File: src/rtl/uart_tx_arbiter_pkg.sv
// Shared definitions for the UART transmit arbiter: FSM encoding, client indices, watchdog sizing.
package uart_tx_arbiter_pkg;

  typedef enum logic [1:0] {
    ST_IDLE  = 2'd0,
    ST_START = 2'd1,
    ST_BUSY  = 2'd2,
    ST_DRAIN = 2'd3
  } state_e;

  localparam int CLI_PARSE = 0;
  localparam int CLI_GEN   = 1;
  localparam int CLI_DISP  = 2;
  localparam int CLI_CALC  = 3;

  localparam int TIMEOUT_DEF = 25_000_000;
  localparam int WD_W        = 25;

endpackage

File: src/rtl/uart_tx_arbiter_if.sv
// Client/UART side signal bundle of the arbiter; master is the arbiter, slave the clients + UART.
interface uart_tx_arbiter_if #(
  parameter int NREQ = 4,
  parameter int OWNW = 2
);
  logic [NREQ-1:0]   req_pulse;
  logic [NREQ-1:0]   cancel;
  logic [NREQ-1:0]   grant_start;
  logic [NREQ-1:0]   src_tx_start;
  logic [NREQ*8-1:0] src_tx_data;
  logic [NREQ-1:0]   src_done;
  logic [NREQ-1:0]   src_tx_busy;
  logic              tx_start;
  logic [7:0]        tx_data;
  logic              tx_busy;
  logic              active;
  logic [OWNW-1:0]   owner;
  logic [NREQ-1:0]   pending;
  logic              timeout_err;

  modport master (
    input  req_pulse, cancel, src_tx_start, src_tx_data, src_done, tx_busy,
    output grant_start, src_tx_busy, tx_start, tx_data, active, owner, pending, timeout_err
  );

  modport slave (
    output req_pulse, cancel, src_tx_start, src_tx_data, src_done, tx_busy,
    input  grant_start, src_tx_busy, tx_start, tx_data, active, owner, pending, timeout_err
  );
endinterface

File: src/rtl/uart_tx_arbiter_rr_picker.sv
// Combinational round-robin pick: first set request bit after last_i, wrapping at NREQ.
module uart_tx_arbiter_rr_picker #(
  parameter int NREQ = 4,
  parameter int OWNW = 2
) (
  input  logic [NREQ-1:0] req_i,
  input  logic [OWNW-1:0] last_i,
  output logic            found_o,
  output logic [OWNW-1:0] idx_o
);

  int cand;

  // Scan farthest candidate first so the nearest one after last_i overwrites it.
  always_comb begin
    found_o = 1'b0;
    idx_o   = '0;
    cand    = 0;
    for (int k = NREQ; k >= 1; k--) begin
      cand = (int'(last_i) + k) % NREQ;
      if (req_i[OWNW'(cand)]) begin
        found_o = 1'b1;
        idx_o   = OWNW'(cand);
      end
    end
  end

endmodule

File: src/rtl/uart_tx_arbiter.sv
// Shares one uart_tx among NREQ printer clients: queued one-cycle requests, round-robin grant,
// owner's tx_start/tx_data forwarded until done, cancel or watchdog expiry, then drain the byte in flight.
module uart_tx_arbiter
  import uart_tx_arbiter_pkg::*;
#(
  parameter int NREQ    = 4,
  parameter int TIMEOUT = TIMEOUT_DEF,
  parameter int OWNW    = 2
) (
  input  logic              clk,
  input  logic              rst_n,
  uart_tx_arbiter_if.master bus
);

  localparam logic [WD_W-1:0] WD_LAST = WD_W'(TIMEOUT - 1);

  state_e          state_q, state_d;
  logic [NREQ-1:0] pending_q, pending_d;
  logic [NREQ-1:0] grant_q, grant_d;
  logic [OWNW-1:0] owner_q, owner_d;
  logic [OWNW-1:0] last_owner_q, last_owner_d;
  logic [WD_W-1:0] wdog_q, wdog_d;

  logic            pick_found;
  logic [OWNW-1:0] pick_idx;
  logic            ev_done, ev_cancel, ev_timeout;

  uart_tx_arbiter_rr_picker #(
    .NREQ (NREQ),
    .OWNW (OWNW)
  ) u_picker (
    .req_i   (pending_q),
    .last_i  (last_owner_q),
    .found_o (pick_found),
    .idx_o   (pick_idx)
  );

  assign ev_done    = bus.src_done[owner_q];
  assign ev_cancel  = bus.cancel[owner_q];
  assign ev_timeout = (wdog_q == WD_LAST);

  always_ff @(posedge clk or negedge rst_n) begin
    if (!rst_n) begin
      state_q <= ST_IDLE;
    end else begin
      state_q <= state_d;
    end
  end

  always_comb begin
    state_d = state_q;
    case (state_q)
      ST_IDLE:  if (pick_found) state_d = ST_START;
      ST_START: state_d = ST_BUSY;
      ST_BUSY:  if (ev_done || ev_cancel || ev_timeout) state_d = ST_DRAIN;
      ST_DRAIN: if (!bus.tx_busy) state_d = ST_IDLE;
      default:  state_d = ST_IDLE;
    endcase
  end

  always_comb begin
    bus.tx_start    = 1'b0;
    bus.tx_data     = '0;
    bus.src_tx_busy = '1;
    bus.timeout_err = 1'b0;
    if (state_q == ST_BUSY) begin
      // An abort suppresses the owner's start in the very cycle it is raised.
      bus.tx_start             = bus.src_tx_start[owner_q] & ~ev_cancel;
      bus.tx_data              = bus.src_tx_data[{owner_q, 3'b000} +: 8];
      bus.src_tx_busy[owner_q] = bus.tx_busy;
      bus.timeout_err          = ev_timeout & ~ev_done & ~ev_cancel;
    end
  end

  assign bus.grant_start = grant_q;
  assign bus.active      = (state_q == ST_BUSY) || (state_q == ST_DRAIN);
  assign bus.owner       = owner_q;
  assign bus.pending     = pending_q;

  // Cancel beats a same-cycle request; a request from the current owner re-queues it.
  always_comb begin
    for (int i = 0; i < NREQ; i++) begin
      if (bus.cancel[i]) begin
        pending_d[i] = 1'b0;
      end else if (bus.req_pulse[i]) begin
        pending_d[i] = 1'b1;
      end else if (state_q == ST_START && owner_q == OWNW'(i)) begin
        pending_d[i] = 1'b0;
      end else begin
        pending_d[i] = pending_q[i];
      end
    end
  end

  always_comb begin
    grant_d      = '0;
    owner_d      = owner_q;
    last_owner_d = last_owner_q;
    wdog_d       = wdog_q;
    if (state_q == ST_IDLE && pick_found) begin
      grant_d[pick_idx] = 1'b1;
      owner_d           = pick_idx;
    end
    if (state_q == ST_START) begin
      wdog_d = '0;
    end else if (state_q == ST_BUSY && wdog_q != '1) begin
      wdog_d = wdog_q + 1'b1;
    end
    if (state_q == ST_DRAIN && !bus.tx_busy) begin
      last_owner_d = owner_q;
    end
  end

  always_ff @(posedge clk or negedge rst_n) begin
    if (!rst_n) begin
      pending_q    <= '0;
      grant_q      <= '0;
      owner_q      <= '0;
      last_owner_q <= OWNW'(NREQ - 1);
      wdog_q       <= '0;
    end else begin
      pending_q    <= pending_d;
      grant_q      <= grant_d;
      owner_q      <= owner_d;
      last_owner_q <= last_owner_d;
      wdog_q       <= wdog_d;
    end
  end

endmodule

File: src/flat_wrapper.sv
// flat-port wrapper written by rule: the top's interface ports become plain ports
module uart_tx_arbiter_flat import uart_tx_arbiter_pkg::*;
#(
  parameter int NREQ    = 4,
  parameter int TIMEOUT = TIMEOUT_DEF,
  parameter int OWNW    = 2
)
  (clk, rst_n, bus_req_pulse, bus_cancel, bus_src_tx_start, bus_src_tx_data, bus_src_done, bus_tx_busy, bus_grant_start, bus_src_tx_busy, bus_tx_start, bus_tx_data, bus_active, bus_owner, bus_pending, bus_timeout_err);
  uart_tx_arbiter_if #(.NREQ(NREQ), .OWNW(OWNW)) bus_i ();
  input  logic clk;
  input  logic rst_n;
  input wire logic [$bits(bus_i.req_pulse)-1:0] bus_req_pulse;
  input wire logic [$bits(bus_i.cancel)-1:0] bus_cancel;
  input wire logic [$bits(bus_i.src_tx_start)-1:0] bus_src_tx_start;
  input wire logic [$bits(bus_i.src_tx_data)-1:0] bus_src_tx_data;
  input wire logic [$bits(bus_i.src_done)-1:0] bus_src_done;
  input wire logic [$bits(bus_i.tx_busy)-1:0] bus_tx_busy;
  output wire logic [$bits(bus_i.grant_start)-1:0] bus_grant_start;
  output wire logic [$bits(bus_i.src_tx_busy)-1:0] bus_src_tx_busy;
  output wire logic [$bits(bus_i.tx_start)-1:0] bus_tx_start;
  output wire logic [$bits(bus_i.tx_data)-1:0] bus_tx_data;
  output wire logic [$bits(bus_i.active)-1:0] bus_active;
  output wire logic [$bits(bus_i.owner)-1:0] bus_owner;
  output wire logic [$bits(bus_i.pending)-1:0] bus_pending;
  output wire logic [$bits(bus_i.timeout_err)-1:0] bus_timeout_err;
  assign bus_i.req_pulse = bus_req_pulse;
  assign bus_i.cancel = bus_cancel;
  assign bus_i.src_tx_start = bus_src_tx_start;
  assign bus_i.src_tx_data = bus_src_tx_data;
  assign bus_i.src_done = bus_src_done;
  assign bus_i.tx_busy = bus_tx_busy;
  assign bus_grant_start = bus_i.grant_start;
  assign bus_src_tx_busy = bus_i.src_tx_busy;
  assign bus_tx_start = bus_i.tx_start;
  assign bus_tx_data = bus_i.tx_data;
  assign bus_active = bus_i.active;
  assign bus_owner = bus_i.owner;
  assign bus_pending = bus_i.pending;
  assign bus_timeout_err = bus_i.timeout_err;
  uart_tx_arbiter #(.NREQ(NREQ), .TIMEOUT(TIMEOUT), .OWNW(OWNW)) u_core (.clk(clk), .rst_n(rst_n), .bus(bus_i));
endmodule
File: config.mk
export PLATFORM = asap7
export DESIGN_NAME = uart_tx_arbiter_flat
export DESIGN_NICKNAME = d
export VERILOG_FILES = /design/src/rtl/uart_tx_arbiter_pkg.sv /design/src/rtl/uart_tx_arbiter_if.sv /design/src/rtl/uart_tx_arbiter_rr_picker.sv /design/src/rtl/uart_tx_arbiter.sv /design/src/flat_wrapper.sv
export SDC_FILE = /design/constraint.sdc
export NUM_CORES = 1
export LEC_CHECK = 0
export BUFFER_PORTS_ARGS = -buffer_cell BUFx2_ASAP7_75t_R
export CORE_ASPECT_RATIO = 1.5
export CORE_MARGIN = 1.2
export CORE_UTILIZATION = 35
export CORNER = WC
export CTS_BUF_LIST = BUFx2_ASAP7_75t_R
export DETAILED_ROUTE_END_ITERATION = 10
export PLACE_DENSITY = 0.59
export SLEW_MARGIN = 20
export SYNTH_ARGS = -nofsm -noshare
export SYNTH_HDL_FRONTEND = slang
export SYNTH_SLANG_ARGS = --single-unit
File: constraint.sdc
# times in ps, capacitances in fF
create_clock -name clk -period 640 [get_ports clk]
set_clock_uncertainty 10 [all_clocks]
set_input_delay 64 -clock clk [delete_from_list [all_inputs] [get_ports clk]]
set_output_delay 64 -clock clk [all_outputs]
set_load 3 [all_outputs]
* Word level (Yosys, flattened, before mapping)
Cells that the tools add are included.
Word-level totals: flip-flop bits (word level) 39, latch bits 0, RAM bits 0, ROM bits 0, output and inout port bits 25, logic and storage cells 115, memories kept 0
Operators by class: add/subtract/negate cells 5, $mul 0, divide/modulo/power cells 0, magnitude comparators 8, equal/unequal tests 11, shift operators 1, mux-type cells 53, bitwise gates (word level) 7, reductions and logical operators 21
Operators by type and width (count):
- $mux 25 | 2
- $shiftx 32x6->8 | 1
- $mux 1 | 31
- $add 25x1->25 const B | 1
- $eq 25x25->1 const B | 1
- $ne 25x25->1 const B | 1
- $lt 2x4->1 const B | 4
- $bmux 1 s2 | 7
- $mux 2 | 7
- $reduce_bool 3->1 | 4
- $logic_and 1x1->1 | 9
- $eq 2x2->1 const B | 4
- $mux 4 | 2
- $mux 8 | 1
- $pmux 2 s4 | 1
- $lt 2x3->1 const B | 2
- $add 2x1->2 const B | 2
- $add 2x2->2 const B | 2
- $demux 1 s2 | 2
- $eq 2x1->1 const B | 2
- $ge 2x1->1 const B | 2
- $logic_not 2->1 | 2
- $ne 2x1->1 const B | 2
- $not 4->4 | 1
- other kinds (8) | 13

* Longest topological paths before layout
Gate-level depths: netlist (run 1).
depth after elaboration 13, depth in mapped cells 7, depth with buffers taken out 5

* Modules after synthesis
A second synthesis (run 1) with hierarchy kept.
Second synthesis, totals: cell total of the unflattened synthesis 337, area, all modules 42.486 sq um
By module, submodules not included:
- uart_tx_arbiter | instances 1, cells each 321, area an instance 41.145 sq um, seq. area each 14.784 sq um
- uart_tx_arbiter_rr_picker | instances 1, cells each 16, area an instance 1.341 sq um, seq. area each 0.000 sq um

* Worst setup path before layout (run 1)
OpenSTA, ideal clock, no wires.
kind register to register, start point register u_core.wdog_q[0], end point register u_core.wdog_q[15], library setup time 35.2 ps, arrival 429.4 ps, path slack 165.4 ps, stages on the path, launching flop included 8, buffers on the path 2, clock period less this slack 474.6 ps, cells stage by stage DFFASRHQNx1 -> OR5x1 -> BUFx6f -> OR3x1 -> OA211x2 -> BUFx6f -> NAND3x1 -> AND3x2
Between the ends: cells in the longest elaborated chain, start to end 3
Ends and longest elaborated chain:
- start: declaration | RTL line uart_tx_arbiter.sv:22 | logic [WD_W-1:0] wdog_q, wdog_d;
- start signal: assignment | RTL line uart_tx_arbiter.sv:126 | wdog_q <= wdog_d;
- $add 25x1->25 / $ne 25x25->1 (equally long branches) | RTL line uart_tx_arbiter.sv:107, uart_tx_arbiter.sv:106
- $mux 25 / $logic_and 1x1->1 (equally long branches) | RTL line uart_tx_arbiter.sv:106 | end else if (state_q == ST_BUSY && wdog_q != '1) begin
- $mux 25 / $reduce_bool 2->1 (equally long branches)
Parallel ways exist; a longest one is shown, timed or not. The select of a mux whose other input is x is not followed. A chain may end at the register's enable or synchronous reset.

* Worst setup path in the final report (run 1)
start point register u_core.wdog_q[2], end point output port bus_timeout_err
Between the ends: cells in the longest elaborated chain, start to end 4
Ends and longest elaborated chain:
- $eq 25x25->1 | RTL line uart_tx_arbiter.sv:40 | assign ev_timeout = (wdog_q == WD_LAST);
- $and 1x1->1 (2 in a row) | RTL line uart_tx_arbiter.sv:71 | bus.timeout_err = ev_timeout & ~ev_done & ~ev_cancel;
- $mux 1 | RTL line uart_tx_arbiter.sv:66 | if (state_q == ST_BUSY) begin
- end: declaration | RTL line flat_wrapper.sv:25 | output wire logic [$bits(bus_i.timeout_err)-1:0] bus_timeout_err;
Every way passes these cells.

==> results of run 1 <==
[report_power, final]
part	switching, W	internal [W]
registers	0.0000104	0.0000492
clock network	0.0000190	0.00000728
logic	0.0000780	0.0000666
total	0.000107	0.000123
[per-layer routing]
| metal | vias to the layer above | track usage | wire length, um |
|---|---|---|---|
| M1 | 1371 | - | - |
| M2 | 1893 | 0.127 | 319 |
| M3 | 231 | 0.153 | 540 |
| M4 | 21 | 0.0359 | 118 |
| M5 | 0 | 0.0187 | 26 |
| M6 | 0 | 0 | 0 |
| M7 | - | 0 | 0 |
[metrics by stage]
step	worst slack, ps	std cells	cell area (sq um)
3_3_place_gp	129	533	50.3
2_1_floorplan	165	382	43.8
6_report	32.8	555	51.9
3_5_place_dp	120	533	50.3
5_1_grt	22.7	555	51.9
4_1_cts	37.3	553	51.7
[critical path, stage by stage (launching register included)]
cell and delay (ps):
DFFASRHQNx1 126, OR5x1 90, BUFx2 56, NOR2x1 38
AND4x1 59, OA211x2 43, BUFx2 36
[layout make-up]
type	instances	share of cell area
multi-input combinational	236	0.447
sequential	39	0.285
timing repair buffer	95	0.135
tap	98	0.0551
inverter	40	0.0340
tie	39	0.0329
clock buffer	5	0.00702
clock inverter	3	0.00337
[final timing paths]
check | to | slack, ps | cells after the start
hold / removal | u_core.wdog_q[15] | 9 | 2
hold reg to reg | u_core.wdog_q[10] | 86 | 1
max in group asynchronous | u_core.wdog_q[1] | 459 | 3
setup reg to reg | u_core.wdog_q[6] | 108 | 5
min in group clk | u_core.bus.pending[0] | 10 | 4
setup / recovery | bus_timeout_err | 33 | 6
[cell usage after synthesis, drive strengths merged (7+ instances only)]
cell type   n  share of area
OR2        17          0.035
OA21        9          0.022
OR4        11          0.027
AND2       28          0.059
BUF        28          0.055
AND4       10          0.024
OA211      15          0.042
AND5        7          0.019
NAND2      17          0.035
OAI21       7          0.019
NOR2       18          0.037
DFFASRHQN  39           0.35
AND3       11          0.023
OR3        18          0.037
INV        40          0.042
AO21       45          0.094
AOI21       7          0.019
[state kept, by name, indices dropped and copies added (netlist names)]
register	count
u_core.bus.owner	2
u_core.last_owner_q	2
u_core.bus.grant_start	4
u_core.wdog_q	25
u_core.bus.pending	4
u_core.state_q	2
[timing repair]
| item | 4_1_cts | 5_1_grt |
|---|---|---|
| setup buffers | 0 | 0 |
| endpoints found under the hold margin | 24 | 0 |
| hold buffers | 12 | 0 |
[cell usage in the layout (no fill, tap or decap), types with 2 or more instances in the layout]
master       netlist  final
AND2x2            27     27
AND3x1            10     10
AND4x1            10     10
AND5x1             7      7
AO21x1            43     43
AO21x2             2      2
AO221x1            3      3
AOI21x1            7      7
BUFx2             24     97
BUFx4f             0      2
DFFASRHQNx1       39     39
INVx1             39     39
INVx2              1      4
NAND2x1           17     17
NOR2x1            18     18
NOR3x1             4      4
OA211x2           15     15
OA21x2             9      9
OAI21x1            7      7
OR2x2             17     17
OR3x1             18     18
OR4x1             11     11
OR5x1              3      3
TIEHIx1            1     39
[cells by family (layout without fill, tap and decap cells)]
group / after synthesis / after routing / share of synthesized area
other: 1 / 39 / 0.00104
flip-flops: 39 / 39 / 0.351
AND/OR/NAND/NOR: 145 / 145 / 0.325
buffers and inverters: 68 / 143 / 0.0972
AO/OA/AOI/OAI: 91 / 91 / 0.226
==> out/metrics.cfg, run 1 <==
[drt]
detailedRoute.firstPassIterationCount = 4
detail-route-antenna-nets = 0
drcViolationCount = 0
wl_per_cell_um = 1.81
detail_route.vias_per_cell = 6.34
routed_wl_mm = 1.01
detail_route.iter0.violations = 57
num_vias = 3516

[timing]
part_of_the_cycle_the_worst_path_needs = 0.949
peak_freq_ghz = 1.65
rsz0062_at_grt = false
finalHoldViolCount = 0
max-slew-margin-rel = 0.465
fin_crit_ps = 607
max_slew.worst_pin.slew_ps = 171
slew_viol_final = 0
fin_hold_ws_ps = 9.23
finalSetupViolations = 0
tns_ps = 0

[power]
post-layout-total-power_w = 0.000231
leakagePower_nw = 523
ir_worst_vdd_uv = 1220
powerDensity_mw_per_mm2 = 4450

[placement]
finalWeightedCongestion = 0.568
detailed_place_hpwl_um = 800
portBuffers = 75

[final_layout]
final_net_count = 507
area_growth_syn_to_layout_pct = 23.1
fillCellCount = 654
multi_input_area_sq_um = 23.2
drive_gt1_frac = 0.389
final_core_utilization = 0.440
register_area_sq_um = 14.8
antenna_cell_count = 0

[clock_tree]
worst_setup_hold_path_clk_slew_ps = 58
cts_inserted_buffers = 5
cts_max_level = 2
tritoncts_clock_tree = done
insertion_delay_of_the_later_clocked_pin_in_the_worst_skew_pair_ps = 82
clkSinkCount = 39
cell_at_the_root_of_the_clock_tree = BUFx2
ctsResizeCount = 0
clk_path_buf_depth = 2

[logic_synthesis]
mapped_cell_area_sq_um = 42.2
postSynthRegisterBits = 39
synthFlopType = DFFASRHQNx1
synthArstFlopShare = 1.00
postSynthAreaPerCell_sq_um = 0.123
syn-instance-count = 344
synth.yosys.warnings = 1
yosysSeqAreaShare = 0.351
synth.lib_cells_used.distinct = 32

[floorplan]
die_width_um = 11.4
dieHeight_um = 15.8
floorplan.die_area_sq_um = 180
start_util = 0.358
core_footprint_sq_um = 118
boundaryPins = 76
standard_cell_row_count = 49

[worst_hold_path]
hold_path_class = in -> async

[critical_path]
setup.worst_path.class = reg -> out
critPathLaunch = u_core.wdog_q[2]
worst-endpoint-required_ps = 566
crit_arrival_ps = 533
critical_path.max_fanout = 7
endpoint_kind = output pin
worst_setup_path_start_kind = flop
beginning_of_the_worst_register_to_register_path = u_core.wdog_q[12]

[job]
maxCapViolCount = 0

[global_route]
grt_first_pass_wirelength_mm = 1.59
grt_pass1_vias = 3246
grt_start_max_net_pins = 28
grt_use_total = 0.0693
grt-ovfl-total = 0

[outcome]
status = complete, no violations

Note: power is estimated with default switching activity, not from simulation.
==> run 2: changes to the inputs <==
--- a/config.mk
+++ b/config.mk
@@ -7,11 +7,11 @@
 export LEC_CHECK = 0
 export BUFFER_PORTS_ARGS = -buffer_cell BUFx2_ASAP7_75t_R
 export CORE_ASPECT_RATIO = 1.5
-export CORE_MARGIN = 1.2
 export CORE_UTILIZATION = 35
 export CORNER = WC
 export CTS_BUF_LIST = BUFx2_ASAP7_75t_R
 export DETAILED_ROUTE_END_ITERATION = 10
+export GPL_TIMING_DRIVEN = 0
 export PLACE_DENSITY = 0.59
 export SLEW_MARGIN = 20
 export SYNTH_ARGS = -nofsm -noshare
==> run 2 against run 1 <==
Against the previous run: maximum frequency decreased by 0.37%; register-to-register slack better by 16 ps; combinational power grew 12%; sequential cell count stayed put; critical path depth increased by 2; core utilization rose by 1.5 points; routed wire length grew 5.5%; setup slack worse by 2.3 ps; critical endpoint is now bus_tx_data[3].
==> out/metrics.cfg, run 2 (synthesized netlist as in run 1, its figures left out) <==
[outcome]
status = complete, no violations

[timing]
max_slew.worst_pin.slew_ps = 195  ; +23.6 ps
finalSetupViolations = 0  ; unchanged
rsz0062_at_grt = false
tns_ps = 0  ; unchanged
slew_viol_final = 0  ; unchanged
final.setup.worst_slack_ps = 30.5  ; -2.28 ps
finalHoldViolCount = 0  ; unchanged
part_of_the_cycle_the_worst_path_needs = 0.952  ; +0.00357
max-slew-margin-rel = 0.391  ; -0.0739
peak_freq_ghz = 1.64  ; -0.37%
fin_crit_ps = 609  ; +2.28 ps

[placement]
portBuffers = 75  ; unchanged
detailed_place_hpwl_um = 844  ; +5.5%
preCtsSetupSlack_ps = 107  ; -12.6 ps
finalWeightedCongestion = 0.566  ; -0.42%

[clock_tree]
clkSinkCount = 39  ; unchanged
cell_at_the_root_of_the_clock_tree = BUFx2
cts_max_level = 2  ; unchanged
clk_path_buf_depth = 2  ; unchanged
worst_setup_hold_path_clk_slew_ps = 64  ; +5 ps
tritoncts_clock_tree = done
cts_inserted_buffers = 5  ; unchanged
insertion_delay_of_the_later_clocked_pin_in_the_worst_skew_pair_ps = 84  ; +2 ps

[worst_hold_path]
hold_path_class = in -> async

[final_layout]
most_common_library_cell_in_the_layout_ignoring_fill_and_taps = BUFx2
area_growth_syn_to_layout_pct = 27.2
fillCellCount = 689  ; +5.4%
antenna_cell_count = 0  ; unchanged
drive_gt1_frac = 0.415  ; +0.0256
mostFrequentLayoutCells = 114 x BUFx2, 43 x AO21x1, 39 x INVx1, 39 x DFFASRHQNx1, 39 x TIEHIx1
final_net_count = 527  ; +3.9%
largest_register_ffs = 25  ; unchanged
max_flop_register = u_core.wdog_q

[floorplan]
floorplan.die_area_sq_um = 169  ; -6.0%
start_util = 0.358  ; unchanged
standard_cell_row_count = 49  ; unchanged
core_footprint_sq_um = 118  ; unchanged
boundaryPins = 76  ; unchanged
die_width_um = 11.0  ; -3.5%
dieHeight_um = 15.4  ; -2.5%

[critical_path]
worst-endpoint-required_ps = 566  ; about the same
setup.worst_path.class = reg -> out
endpoint_kind = output pin
critical_path.max_fanout = 10  ; +3
worst_setup_path_start_kind = flop
crit_arrival_ps = 535  ; +2 ps

[drt]
detailedRoute.firstPassIterationCount = 4  ; unchanged
detail-route-antenna-nets = 0  ; unchanged
wl_per_cell_um = 1.84  ; +1.8%
detail_route.iter0.violations = 33  ; -42%
routed_wl_mm = 1.06  ; +5.5%
detail_route.vias_per_cell = 6.14  ; -3.0%
num_vias = 3533  ; +0.48%
drcViolationCount = 0  ; unchanged

[power]
ir_worst_vdd_uv = 1050  ; -14%
leakagePower_nw = 567  ; +8.4%
powerDensity_mw_per_mm2 = 4640  ; +4.3%

[global_route]
grt_use_total = 0.0772  ; +0.00791
grt_first_pass_wirelength_mm = 1.67  ; +5.4%
grt_pass1_vias = 3384  ; +4.3%
grt_start_max_net_pins = 40  ; +43%
grt-ovfl-total = 0  ; unchanged

[job]
maxCapViolCount = 0  ; unchanged

==> run 2: cell count changes in the layout (fill, tap and decap cells not counted), sizes merged <==
cell	previous run	this run
BUF	100	120
==> run 2: worst max-delay path: stages (launching register included) <==
cell and delay (ps):
DFFASRHQNx1 91, BUFx2 49, INVx2 33, AND2x2 47
BUFx2 52, BUFx4f 49, OA211x2 60, BUFx2 30
BUFx2 36
==> run 2: path summary, 6_finish.rpt <==
path	start	to	slack, ps	cells past startpoint
worst max-delay path	u_core.state_q[1]	bus_tx_data[3]	31	8
worst min-delay path	rst_n	u_core.wdog_q[4]	8	2
worst max register to register	u_core.wdog_q[16]	u_core.wdog_q[3]	124	7
worst min register to register	u_core.wdog_q[24]	u_core.wdog_q[24]	82	1
max in group asynchronous	rst_n	u_core.last_owner_q[1]	502	2
min in group clk	bus_req_pulse[0]	u_core.bus.pending[0]	9	4
==> run 2: timing repair <==
action,CTS,global route
hold buffers,12,0
gates resized for setup,0,2
setup buffers,0,0
endpoints found under the setup margin,0,5
hold endpoints to repair,41,0
==> run 2: routing by layer <==
metal	global-route usage	share of wire	wire [um]	vias up
M4	0.0365	0.11	112	36
M6	0	0	0	0
M2	0.133	0.31	333	1887
M3	0.174	0.54	573	199
M7	0	0	0	-
M5	0.0292	0.038	40	0
M1	-	-	-	1411
==> run 2: per-stage QoR <==
step                 util  total power (W)  hold WS [ps]  cells  area [sq um]
global route        0.455         0.000261          2.52    575          53.6
detailed placement  0.442         0.000222          72.2    555          52.2
finish              0.455         0.000249          8.20    575          53.6
CTS                 0.455         0.000250          6.83    575          53.6
floorplan               -         0.000186          11.2    382          43.8
global placement    0.442         0.000221          71.6    555          52.1
==> run 2: cell type report <==
type | count | area (sq um) | share of cell area
buffer | 28 | 2.38 | 0.0443
clock buffer | 5 | 0.365 | 0.00680
inverter | 40 | 1.76 | 0.0329
clock inverter | 3 | 0.190 | 0.00353
tie | 39 | 1.71 | 0.0318
tap | 98 | 2.86 | 0.0533
sequential | 39 | 14.8 | 0.276
multi-input combinational | 236 | 23.2 | 0.433
timing repair buffer | 87 | 6.36 | 0.119
==> run 2: where the power goes <==
| part | switching [W] | internal [W] |
|---|---|---|
| clock | 0.0000199 | 0.00000752 |
| sequential | 0.00000960 | 0.0000492 |
| combinational | 0.0000850 | 0.0000770 |
==> run 3: changes to the inputs <==
--- a/config.mk
+++ b/config.mk
@@ -7,12 +7,12 @@
 export LEC_CHECK = 0
 export BUFFER_PORTS_ARGS = -buffer_cell BUFx2_ASAP7_75t_R
 export CORE_ASPECT_RATIO = 1.5
-export CORE_UTILIZATION = 35
+export CORE_UTILIZATION = 37
 export CORNER = WC
-export CTS_BUF_LIST = BUFx2_ASAP7_75t_R
+export CTS_BUF_LIST = BUFx16f_ASAP7_75t_R
 export DETAILED_ROUTE_END_ITERATION = 10
 export GPL_TIMING_DRIVEN = 0
-export PLACE_DENSITY = 0.59
+export PLACE_DENSITY = 0.68
 export SLEW_MARGIN = 20
 export SYNTH_ARGS = -nofsm -noshare
 export SYNTH_HDL_FRONTEND = slang
==> run 3 against run 2 <==
Against the previous run: non-clock buffer count down 12; register-to-register slack improved by 8 ps; die area shrank 4.6%; largest cell class unchanged; sequential share of layout area is 0.13 points lower; global-route usage rose by 0.23 points; cell area up 0.49%; sequential power up 2%; clock power is 140% higher.
==> out/metrics.cfg, run 3 (synthesized netlist as in run 1, its figures left out) <==
[timing]
max-slew-margin-rel = 0.413  ; +0.0223
part_of_the_cycle_the_worst_path_needs = 0.911  ; -0.0415
rsz0062_at_grt = false
peak_freq_ghz = 1.72  ; +4.6%
finalSetupViolations = 0  ; unchanged
finalHoldViolCount = 0  ; unchanged
tns_ps = 0  ; unchanged
fin_crit_ps = 583  ; -26.5 ps
max_slew.worst_pin.slew_ps = 188  ; -7.13 ps
slew_viol_final = 0  ; unchanged
fin_hold_ws_ps = 13.9  ; +5.67 ps

[drt]
m4_length_um = 108  ; -3.6%
detail_route.vias_per_cell = 6.17  ; +0.44%
dr_wl_m3_um = 551  ; -3.8%
wl_per_cell_um = 1.78  ; -3.4%
num_vias = 3462  ; -2.0%
routed_wl_um = 999  ; -5.8%
detailedRoute.firstPassIterationCount = 4  ; unchanged
drt-m2-wl_um = 313  ; -6.0%
detail_route.iter0.violations = 65  ; +97%
detail-route-antenna-nets = 0  ; unchanged
drcViolationCount = 0  ; unchanged
top_layer_used = M5

[worst_hold_path]
hold_path_class = in -> reg
whs_path_depth = 2
hp-start = bus_cancel[1]
hold_end = u_core.bus.pending[1]

[global_route]
grt-ovfl-total = 0  ; unchanged
grt_start_max_net_pins = 40  ; unchanged
grt_use_total = 0.0795  ; +0.00234
grt_first_pass_wirelength_mm = 1.63  ; -2.3%
grt_pass1_vias = 3345  ; -1.2%

[final_layout]
fillCellCount = 601  ; -13%
register_area_sq_um = 14.8  ; unchanged
most_common_library_cell_in_the_layout_ignoring_fill_and_taps = BUFx2
antenna_cell_count = 0  ; unchanged
drive_gt1_frac = 0.400  ; -0.0151
multi_input_area_sq_um = 23.2  ; unchanged
max_flop_register = u_core.wdog_q
area_growth_syn_to_layout_pct = 27.8
mostFrequentLayoutCells = 98 x BUFx2, 43 x AO21x1, 39 x INVx1, 39 x DFFASRHQNx1, 39 x TIEHIx1
final_net_count = 515  ; -2.3%
largest_register_ffs = 25  ; unchanged

[outcome]
status = complete, no violations

[power]
powerDensity_mw_per_mm2 = 5320  ; +15%
post-layout-total-power_w = 0.000287  ; +15%
leakagePower_nw = 584  ; +3.1%
ir_worst_vdd_uv = 1410  ; +35%

[critical_path]
critical_path.max_fanout = 10  ; unchanged
timing.critical_path.slowest_stage_cell = DFFASRHQNx1
beginning_of_the_worst_register_to_register_path = u_core.wdog_q[0]
crit_arrival_ps = 509  ; -27 ps
critical_path_depth = 8  ; unchanged
cpMostUsedCell = BUFx2
ff2ff_path_depth = 7  ; unchanged
critical_path.top_delay_family = buffers and inverters
crit-reg2reg-capture = u_core.wdog_q[3]
worst-r2r-setup-slack_ps = 132  ; +8 ps
worst_setup_path_start_kind = flop
setup.worst_path.class = reg -> out
worst-path-buf-inv = 6  ; unchanged
path_cells = BUFx2 -> INVx2 -> AND2x2 -> BUFx2 -> BUFx2 -> OA211x2 -> BUFx2 -> BUFx2
endpoint_kind = output pin
worst-endpoint-required_ps = 566  ; about the same
timing.critical_path.slowest_cell_delay_ps = 77  ; -14 ps

[clock_tree]
cell_at_the_root_of_the_clock_tree = BUFx16f
cts_inserted_buffers = 5  ; unchanged
cts_max_level = 2  ; unchanged
cts_hold_buf = 0  ; -12
insertion_delay_of_the_later_clocked_pin_in_the_worst_skew_pair_ps = 56  ; -28 ps
clk_path_buf_depth = 2  ; unchanged
ctsResizeCount = 0  ; unchanged
clkSinkCount = 39  ; unchanged
tritoncts_clock_tree = done
worst_setup_hold_path_clk_slew_ps = 15  ; -49 ps
cts_setup_buffers = 0  ; unchanged

[floorplan]
dieHeight_um = 15.1  ; -2.4%
die_width_um = 10.7  ; -2.2%
boundaryPins = 76  ; unchanged
start_util = 0.376  ; +0.0189
floorplan.die_area_sq_um = 161  ; -4.6%
standard_cell_row_count = 48  ; -2.0%
core_footprint_sq_um = 112  ; -5.0%

[placement]
detailed_place_hpwl_um = 795  ; -5.9%
portBuffers = 75  ; unchanged
finalWeightedCongestion = 0.569  ; +0.53%

[job]
maxCapViolCount = 0  ; unchanged

[run 3: cell types whose count changed in the layout (fill, tap and decap cells not counted)]
cell     before  now
BUFx16f       0    5
BUFx2       114   98
BUFx4f        1    0
[run 3: per-layer routing]
layer  track usage  vias up
M3           0.176      202
M5          0.0253        0
M7               0        -
M1               -     1387
M2           0.149     1849
M4          0.0341       24
M6               0        0
[run 3: worst max path at each step]
stage | slack (ps) | from | endpoint
after floorplan | 165 | u_core.wdog_q[0] | u_core.wdog_q[15]
after global placement | 119 | u_core.state_q[1] | bus_tx_data[3]
final | 57 | u_core.state_q[1] | bus_tx_data[3]
after detailed placement | 117 | u_core.state_q[1] | bus_tx_data[3]
after global routing | 40 | u_core.state_q[1] | bus_tx_data[3]
after CTS | 54 | u_core.state_q[1] | bus_tx_data[3]
[run 3: where the power goes]
part	leakage [nW]	internal, W	switching [W]	total (W)
registers	77.6	0.0000499	0.00000986	0.0000598
logic	469	0.0000756	0.0000838	0.000160
clock network	37.8	0.0000432	0.0000238	0.0000670
[run 3: cell type report]
class / instances / area share
Tap cell: 96 / 0.0519
Clock buffer: 5 / 0.0298
Timing Repair Buffer: 75 / 0.102
Sequential cell: 39 / 0.274
Tie cell: 39 / 0.0317
Multi-Input combinational cell: 236 / 0.431
Inverter: 40 / 0.0327
Buffer: 28 / 0.0433
Clock inverter: 3 / 0.00352
[run 3: stage by stage]
step | cells | area (sq um) | worst slack [ps] | utilization
floorplan | 382 | 43.8 | 165 | -
global placement | 553 | 52.1 | 119 | 0.465
detailed placement | 553 | 52.1 | 117 | 0.465
CTS | 561 | 53.9 | 54.0 | 0.481
global route | 561 | 53.9 | 39.9 | 0.481
finish | 561 | 53.9 | 57.0 | 0.481
